## config.mk

```make
export PLATFORM = asap7
export DESIGN_NAME = mem_arbiter_flat
export DESIGN_NICKNAME = d
export VERILOG_FILES = /design/src/rtl/mem_arbiter_pkg.sv /design/src/rtl/mem_arbiter_if.sv /design/src/rtl/mem_arbiter_rr_arbiter2.sv /design/src/rtl/mem_arbiter.sv /design/src/flat_wrapper.sv
export SDC_FILE = /design/constraint.sdc
export NUM_CORES = 1
export LEC_CHECK = 0
export BUFFER_PORTS_ARGS = -buffer_cell BUFx3_ASAP7_75t_R
export CAP_MARGIN = 25
export CORE_MARGIN = 1
export CORE_UTILIZATION = 34
export CORNER = WC
export DETAILED_ROUTE_END_ITERATION = 10
export GPL_ROUTABILITY_DRIVEN = 1
export PLACE_DENSITY = 0.82
export SKIP_LAST_GASP = 1
export SLEW_MARGIN = 10
export SYNTH_ARGS = -nofsm -noshare
export SYNTH_HDL_FRONTEND = slang
export SYNTH_SLANG_ARGS = --single-unit
```

## constraint.sdc

```tcl
# times in ps, capacitances in fF
create_clock -name clk -period 820 [get_ports clk]
set_clock_uncertainty 20 [all_clocks]
set_input_delay 205 -clock clk [delete_from_list [all_inputs] [get_ports clk]]
set_output_delay 205 -clock clk [all_outputs]
set_load 5 [all_outputs]
```

## src/rtl/mem_arbiter_pkg.sv

```systemverilog
// Shared definitions for the two-port memory read arbiter.
package mem_arbiter_pkg;

    typedef enum logic [1:0] {
        IDLE  = 2'd0,
        ISSUE = 2'd1,
        RESP  = 2'd2
    } state_e;

    localparam int unsigned PORT_FETCH = 0;
    localparam int unsigned PORT_DATA  = 1;

    function automatic logic [1:0] port_onehot(input logic port);
        return port ? 2'b10 : 2'b01;
    endfunction

endpackage

```

## src/rtl/mem_arbiter_if.sv

```systemverilog
// Requester-side handshake bundle: fetch/data requests and the shared response bus.
interface mem_arbiter_if #(
    parameter int unsigned XLEN       = 32,
    parameter int unsigned ADDRESSLEN = 32
);
    logic [1:0]            req_valid;
    logic [ADDRESSLEN-1:0] req_addr0;
    logic [ADDRESSLEN-1:0] req_addr1;
    logic [1:0]            req_ready;
    logic [1:0]            rsp_valid;
    logic [XLEN-1:0]       rsp_data;
    logic                  rsp_err;

    modport master (
        output req_valid, req_addr0, req_addr1,
        input  req_ready, rsp_valid, rsp_data, rsp_err
    );

    modport slave (
        input  req_valid, req_addr0, req_addr1,
        output req_ready, rsp_valid, rsp_data, rsp_err
    );
endinterface

```

## src/rtl/mem_arbiter_rr_arbiter2.sv

```systemverilog
// Two-way round-robin grant: a lone request wins, a tie goes to the prio port.
module rr_arbiter2
    import mem_arbiter_pkg::*;
(
    input  logic [1:0] req_valid_i,
    input  logic       prio_i,
    output logic [1:0] grant_o
);
    always_comb begin
        grant_o = '0;
        unique case (req_valid_i)
            2'b01:   grant_o = 2'b01;
            2'b10:   grant_o = 2'b10;
            2'b11:   grant_o = port_onehot(prio_i);
            default: grant_o = '0;
        endcase
    end
endmodule

```

## src/rtl/mem_arbiter.sv

```systemverilog
// Round-robin arbiter for fetch/data reads of a single-ported synchronous-read memory.
module mem_arbiter
    import mem_arbiter_pkg::*;
#(
    parameter int unsigned XLEN       = 32,
    parameter int unsigned ADDRESSLEN = 32,
    parameter int unsigned TAM        = 32
) (
    input  logic                  clk,
    input  logic                  reset,
    mem_arbiter_if.slave          bus,
    output logic [ADDRESSLEN-1:0] mem_address,
    input  logic [XLEN-1:0]       mem_out
);
    state_e                state_q;
    logic                  prio_q;
    logic                  port_q;
    logic                  fault_q;
    logic [ADDRESSLEN-1:0] addr_q;

    logic [1:0]            grant;
    logic                  accept_en;
    logic                  accepted;
    logic                  sel_port;
    logic [ADDRESSLEN-1:0] sel_addr;
    logic                  sel_fault;
    logic                  in_resp;

    rr_arbiter2 u_rr (
        .req_valid_i (bus.req_valid),
        .prio_i      (prio_q),
        .grant_o     (grant)
    );

    always_comb begin
        accept_en     = !reset && (state_q != ISSUE);
        bus.req_ready = accept_en ? grant : '0;
        accepted      = |bus.req_ready;
        sel_port      = grant[1];
        sel_addr      = sel_port ? bus.req_addr1 : bus.req_addr0;
        sel_fault     = (sel_addr[1:0] != 2'b00) ||
                        ({2'b00, sel_addr[ADDRESSLEN-1:2]} >= ADDRESSLEN'(TAM));
    end

    // addr_q is loaded at accept so the memory sees the address throughout ISSUE.
    always_ff @(posedge clk) begin
        if (reset) begin
            state_q <= IDLE;
            prio_q  <= 1'b0;
            port_q  <= 1'b0;
            fault_q <= 1'b0;
            addr_q  <= '0;
        end else begin
            unique case (state_q)
                IDLE, RESP: begin
                    if (accepted) begin
                        state_q <= ISSUE;
                        prio_q  <= ~sel_port;
                        port_q  <= sel_port;
                        fault_q <= sel_fault;
                        addr_q  <= sel_fault ? '0 : sel_addr;
                    end else begin
                        state_q <= IDLE;
                    end
                end
                ISSUE:   state_q <= RESP;
                default: state_q <= IDLE;
            endcase
        end
    end

    always_comb begin
        in_resp       = !reset && (state_q == RESP);
        bus.rsp_valid = in_resp ? port_onehot(port_q) : '0;
        bus.rsp_err   = in_resp && fault_q;
        bus.rsp_data  = (in_resp && !fault_q) ? mem_out : '0;
        mem_address   = reset ? '0 : addr_q;
    end
endmodule

```

## src/flat_wrapper.sv

```systemverilog
// flat-port wrapper written by rule: the top's interface ports become plain ports
module mem_arbiter_flat import mem_arbiter_pkg::*;
#(
    parameter int unsigned XLEN       = 32,
    parameter int unsigned ADDRESSLEN = 32,
    parameter int unsigned TAM        = 32
)
  (clk, reset, mem_address, mem_out, bus_req_valid, bus_req_addr0, bus_req_addr1, bus_req_ready, bus_rsp_valid, bus_rsp_data, bus_rsp_err);
  mem_arbiter_if #(.XLEN(XLEN), .ADDRESSLEN(ADDRESSLEN)) bus_i ();
  input  logic clk;
  input  logic reset;
  output logic [ADDRESSLEN-1:0] mem_address;
  input  logic [XLEN-1:0] mem_out;
  input wire logic [$bits(bus_i.req_valid)-1:0] bus_req_valid;
  input wire logic [$bits(bus_i.req_addr0)-1:0] bus_req_addr0;
  input wire logic [$bits(bus_i.req_addr1)-1:0] bus_req_addr1;
  output wire logic [$bits(bus_i.req_ready)-1:0] bus_req_ready;
  output wire logic [$bits(bus_i.rsp_valid)-1:0] bus_rsp_valid;
  output wire logic [$bits(bus_i.rsp_data)-1:0] bus_rsp_data;
  output wire logic [$bits(bus_i.rsp_err)-1:0] bus_rsp_err;
  assign bus_i.req_valid = bus_req_valid;
  assign bus_i.req_addr0 = bus_req_addr0;
  assign bus_i.req_addr1 = bus_req_addr1;
  assign bus_req_ready = bus_i.req_ready;
  assign bus_rsp_valid = bus_i.rsp_valid;
  assign bus_rsp_data = bus_i.rsp_data;
  assign bus_rsp_err = bus_i.rsp_err;
  mem_arbiter #(.XLEN(XLEN), .ADDRESSLEN(ADDRESSLEN), .TAM(TAM)) u_core (.clk(clk), .reset(reset), .bus(bus_i), .mem_address(mem_address), .mem_out(mem_out));
endmodule
```

======== After elaboration in Yosys (flattened, before gate mapping) ========
Cells that the tools add are included.
word-level totals
  output and inout bits ................... 69
  bits of input ports ..................... 100
  bits in registers ....................... 37
operators by class
  order comparisons ....................... 1
  bitwise logic cells ..................... 1
  reductions and logical operators ........ 12
  muxes and demuxes ....................... 11
  eq/ne operators ......................... 6
operators with widths
  operator                                                                 count
  32-bit two-way mux                                                       4
  30-bit by 6-bit >= comparator with 1-bit output, second input constant   1
  2-bit two-way mux                                                        4
  2-bit == test, second input constant                                     3
  2-bit one-hot mux with 3 select lines                                    1
  2-bit by 1-bit == test with 1-bit output, second input constant          2
  1-bit logical AND                                                        4
  2-bit one-hot mux with 2 select lines                                    1
  2-bit OR reduction                                                       2
  1-bit logical NOT                                                        2
  2-bit logical NOT                                                        1
  2-bit by 1-bit inequality test with 1-bit output, second input constant  1
  2-bit AND reduction                                                      1
  2-bit nonzero test                                                       1
  1-bit logical OR                                                         1
  1-bit two-way mux                                                        1
  1-bit inverter                                                           1

======== Logic depth before layout (Yosys ltp) ========
  depth in word-level cells ............... 6
  gate-level depth with buffers ........... 7
  gate-level depth less buffers ........... 5

======== Modules after synthesis ========
From an unflattened synthesis, not the netlist that was laid out.
second synthesis, totals
  cells, all modules ...................... 153
  area, all modules ....................... 16.228 um2
modules (own cells, without submodules)
  module       instances  cells an instance  seq. area each (um2)  area an instance (um2)
  mem_arbiter  1          150                2.916                 15.951
  rr_arbiter2  1          3                  0.000                 0.277

======== Worst setup path before layout ========
Ideal clock, no wire load.
  kind .................................... input to output
  start ................................... input port reset
  end ..................................... output port bus_rsp_data[10]
  path slack .............................. 184.3 ps
  required time ........................... 595.0 ps
  arrival ................................. 410.7 ps
  stages .................................. 4
  cell sequence ........................... INVx1 AND3x1 BUFx2 AND3x1
between the ends
  cells in the longest elaborated chain, start to end .. 4
RTL lines
  item                RTL line            RTL
  start, declared     flat_wrapper.sv:11  input logic reset;
  1-bit logical NOT   mem_arbiter.sv:73   in_resp = !reset && (state_q == RESP);
  1-bit logical AND   mem_arbiter.sv:73
  1-bit logical AND   mem_arbiter.sv:76   bus.rsp_data = (in_resp && !fault_q) ? mem_out : '0;
  32-bit two-way mux  mem_arbiter.sv:76
  end, declared       flat_wrapper.sv:19  output wire logic [$bits(bus_i.rsp_data)-1:0] bus_rsp_data;
Every way passes these cells.

======== Worst setup path after layout ========
  start ................................... input port reset
  end ..................................... output port bus_rsp_data[0]
The elaborated chain is that of the path after synthesis.

==> flow_results.xml <==
<?xml version="1.0" encoding="UTF-8"?>
<metrics>
  <group name="status">
    <metric name="status" unit="">completed</metric>
  </group>
  <group name="die">
    <metric name="io-pin-count" unit="">169</metric>
    <metric name="initial_cell_density_of_the_core" unit="">0.351</metric>
    <metric name="design.die.area" unit="µm²">74.6</metric>
    <metric name="floorplan.core_area" unit="µm²">42.7</metric>
    <metric name="floorplan.rows" unit="">24</metric>
    <metric name="die_h" unit="µm">8.64</metric>
    <metric name="die_w" unit="µm">8.64</metric>
  </group>
  <group name="setup_path">
    <metric name="critPathSlowestCell" unit="">BUFx3_ASAP7_75t_R</metric>
    <metric name="worst_ep_arrival_time" unit="ps">489</metric>
    <metric name="r2r_start" unit="">u_core.prio_q$_SDFFE_PP0P_</metric>
    <metric name="r2r_cells" unit="">4</metric>
    <metric name="setup.reg_to_reg.worst_slack" unit="ps">441</metric>
    <metric name="worstPathMaxFanout" unit="">34</metric>
    <metric name="timing.critical_path.buf_inv" unit="">4</metric>
    <metric name="crit_path_frequent_cell" unit="">BUFx3_ASAP7_75t_R</metric>
    <metric name="data_required_time_of_the_worst_path" unit="ps">595</metric>
    <metric name="setup.worst_path.end_class" unit="">primary output</metric>
    <metric name="worst_path_dominant_cell_family" unit="">buffers and inverters</metric>
    <metric name="worst_r2r_endpoint" unit="">u_core.addr_q[4]$_SDFFE_PP0P_</metric>
    <metric name="path_cells" unit="">BUFx3, INVx1, AND3x1, BUFx3, AND3x1, BUFx3</metric>
    <metric name="timing.setup.critical_path_class" unit="">input pin to primary output</metric>
    <metric name="slowest_delay" unit="ps">65</metric>
    <metric name="start_kind" unit="">input pin</metric>
  </group>
  <group name="layout">
    <metric name="area.growth.synth_to_final" unit="%">82.1</metric>
    <metric name="final-instance-count-excl-fill" unit="">329</metric>
    <metric name="final_area" unit="µm²">27.3</metric>
    <metric name="final_layout_size_suffix_gt1_frac" unit="">0.573</metric>
    <metric name="antenna_cells" unit="">0</metric>
    <metric name="number_of_nets_in_the_layout" unit="">383</metric>
    <metric name="n_fill_cell" unit="">232</metric>
  </group>
  <group name="synthesis">
    <metric name="mappedNetlistArea" unit="µm²">15.0</metric>
    <metric name="synth_largest_type_area_fraction" unit="">0.204</metric>
    <metric name="ys_types" unit="">19</metric>
    <metric name="synth.most_common_cell" unit="">BUFx2_ASAP7_75t_R</metric>
    <metric name="synth-seq-cells" unit="">10</metric>
    <metric name="synthArstFlopShare" unit="">0</metric>
    <metric name="synth_area_leaders" unit="">AND3x1_ASAP7_75t_R 20%, DFFHQNx1_ASAP7_75t_R 19%, BUFx2_ASAP7_75t_R 18%</metric>
    <metric name="netlist.top_cell.by_area" unit="">AND3x1_ASAP7_75t_R</metric>
    <metric name="synthesized_area_per_cell" unit="µm²">0.101</metric>
    <metric name="synthesis.yosys.warnings" unit="">1</metric>
    <metric name="dominantRegCellSynth" unit="">DFFHQNx1_ASAP7_75t_R</metric>
    <metric name="synth_sequential_area_ratio" unit="">0.195</metric>
    <metric name="yosys-top-cells-count" unit="">37 x BUFx2_ASAP7_75t_R, 35 x AND3x1_ASAP7_75t_R, 10 x DFFHQNx1_ASAP7_75t_R</metric>
    <metric name="netlist_instances" unit="">148</metric>
  </group>
  <group name="detailed_routing">
    <metric name="detailroute.via_count" unit="">1817</metric>
    <metric name="drt-wirelength-per-cell" unit="µm">1.62</metric>
    <metric name="drcViolationCount" unit="">0</metric>
    <metric name="antenna_left" unit="">0</metric>
    <metric name="routed_via_density" unit="">5.52</metric>
    <metric name="firstDrtPassIters" unit="">4</metric>
    <metric name="postRouteWirelength" unit="µm">533</metric>
    <metric name="first_iter_violations" unit="">33</metric>
  </group>
  <group name="pwr">
    <metric name="ir_drop" unit="mV">0.455</metric>
    <metric name="p_leak" unit="nW">429</metric>
    <metric name="total_power" unit="mW">0.0384</metric>
    <metric name="pwr_per_cell_area" unit="mW/mm²">1410</metric>
  </group>
  <group name="placed_design">
    <metric name="place.detailed.instances" unit="">326</metric>
    <metric name="port_buffers" unit="">141</metric>
    <metric name="placedInstanceArea" unit="µm²">27.0</metric>
    <metric name="routability_congestion_estimate" unit="">0.578</metric>
    <metric name="dp_hpwl" unit="µm">484</metric>
  </group>
  <group name="global_route">
    <metric name="grt_max_degree" unit="">35</metric>
    <metric name="grt_use_total" unit="">0.0842</metric>
    <metric name="grt_first_pass_wirelength" unit="µm">807</metric>
    <metric name="first_global_vias" unit="">1777</metric>
    <metric name="global_route.overflow_total" unit="">0</metric>
  </group>
  <group name="sta">
    <metric name="setup-tns-final" unit="ps">0</metric>
    <metric name="min_period" unit="ps">714</metric>
    <metric name="setup_viol" unit="">0</metric>
    <metric name="slew_headroom" unit="">0.415</metric>
    <metric name="max_freq" unit="MHz">1400</metric>
    <metric name="worst_slew_pin_slew" unit="ps">187</metric>
    <metric name="rsz0062_at_grt" unit="">no</metric>
    <metric name="maxSlewViolCount" unit="">0</metric>
    <metric name="final.period_utilization" unit="">0.871</metric>
    <metric name="hold_viol_final" unit="">0</metric>
  </group>
  <group name="clock_network">
    <metric name="cts_setup_buffers" unit="">0</metric>
    <metric name="clk_pin_slew_worst_paths" unit="ps">28</metric>
    <metric name="clk_path_buf_depth" unit="">2</metric>
    <metric name="cts_tree" unit="">built</metric>
    <metric name="clock_buffers_created_by_tritoncts" unit="">3</metric>
    <metric name="post_cts.resized_instances" unit="">0</metric>
    <metric name="cts_hold_buffers" unit="">0</metric>
    <metric name="numClockSinks" unit="">10</metric>
    <metric name="worstSkewPairLatency" unit="ps">55</metric>
    <metric name="clk_root_buffer_cell" unit="">BUFx2_ASAP7_75t_R</metric>
    <metric name="ctsHtreeMaxLevel" unit="">1</metric>
  </group>
  <group name="run">
    <metric name="max-cap-violations" unit="">0</metric>
  </group>
  <group name="min_path">
    <metric name="worstHoldPathCells" unit="">1</metric>
    <metric name="min_path_type" unit="">flip-flop to flip-flop</metric>
    <metric name="hold_path.startpoint" unit="">u_core.state_q[1]$_SDFF_PP0_</metric>
    <metric name="hold_end" unit="">u_core.state_q[1]$_SDFF_PP0_</metric>
  </group>
</metrics>
## state kept, by name (all words and copies together), names as in the netlist
| signal | flops |
|---|---|
| u_core.state_q | 2 |
| u_core.addr_q | 5 |
| u_core.prio_q | 1 |
| u_core.fault_q | 1 |
| u_core.port_q | 1 |
## placed cells by master (no fill, tap or decap), drive strengths merged
cell      n
AND2      8
AND3     35
AO21      2
AOI21     6
BUF     146
DFFHQN   10
INV       7
NAND2     1
NOR2      7
OA21      3
OA211     3
OAI21     5
OR3       6
OR4       8
OR5       7
TIELO    27
## per-stage QoR
step / util / worst slack [ps] / hold WS, ps
2_1_floorplan: - / 184 / 62.5
3_3_place_gp: 0.634 / 110 / 66.4
3_5_place_dp: 0.634 / 109 / 65.8
4_1_cts: 0.639 / 110 / 66.6
5_1_grt: 0.639 / 93.8 / 70.8
6_report: 0.639 / 106 / 66.3
## how the worst max path moves through the flow
| stage | startpoint | to | slack, ps | cells after the start |
|---|---|---|---|---|
| 6_report | reset | bus_rsp_data[0] | 106 | 6 |
| 3_5_place_dp | reset | bus_rsp_data[0] | 109 | 6 |
| 2_1_floorplan | reset | bus_rsp_data[10] | 184 | 4 |
| 5_1_grt | reset | bus_rsp_data[17] | 94 | 6 |
| 3_3_place_gp | reset | bus_rsp_data[0] | 110 | 6 |
| 4_1_cts | reset | bus_rsp_data[0] | 110 | 6 |
## cell type report
class,instances,area (µm²),area share
clock buffers,3,0.219,0.00802
inverters,7,0.306,0.0112
multi-input cells,91,8.75,0.321
flip-flops and latches,10,2.92,0.107
well taps,48,1.40,0.0513
tie cells,27,1.18,0.0433
repair buffers,143,12.5,0.458
## kinds of logic (layout without fill, tap and decap cells)
family                 after synthesis  in the layout  share of synthesized area
AND/OR/NAND/NOR                     72             72                      0.443
buffers and inverters               46            153                      0.218
AO/OA/AOI/OAI                       19             19                      0.141
flip-flops                          10             10                      0.195
other                                1             27                    0.00292
## report_power, final
group	total, mW	switching, mW	internal, mW
logic	0.0192	0.00907	0.00975
registers	0.0129	0.000929	0.0119
clock network	0.00633	0.00340	0.00292
## layer usage
layer  routed length [µm]  share of wire  global-route usage
M4                    116           0.22              0.0757
M3                    199           0.37               0.138
M6                      0              0                   0
M2                    175           0.33               0.169
M5                     41          0.077              0.0359
M7                      0              0                   0
No activity file was read; power rests on OpenSTA's default activity.
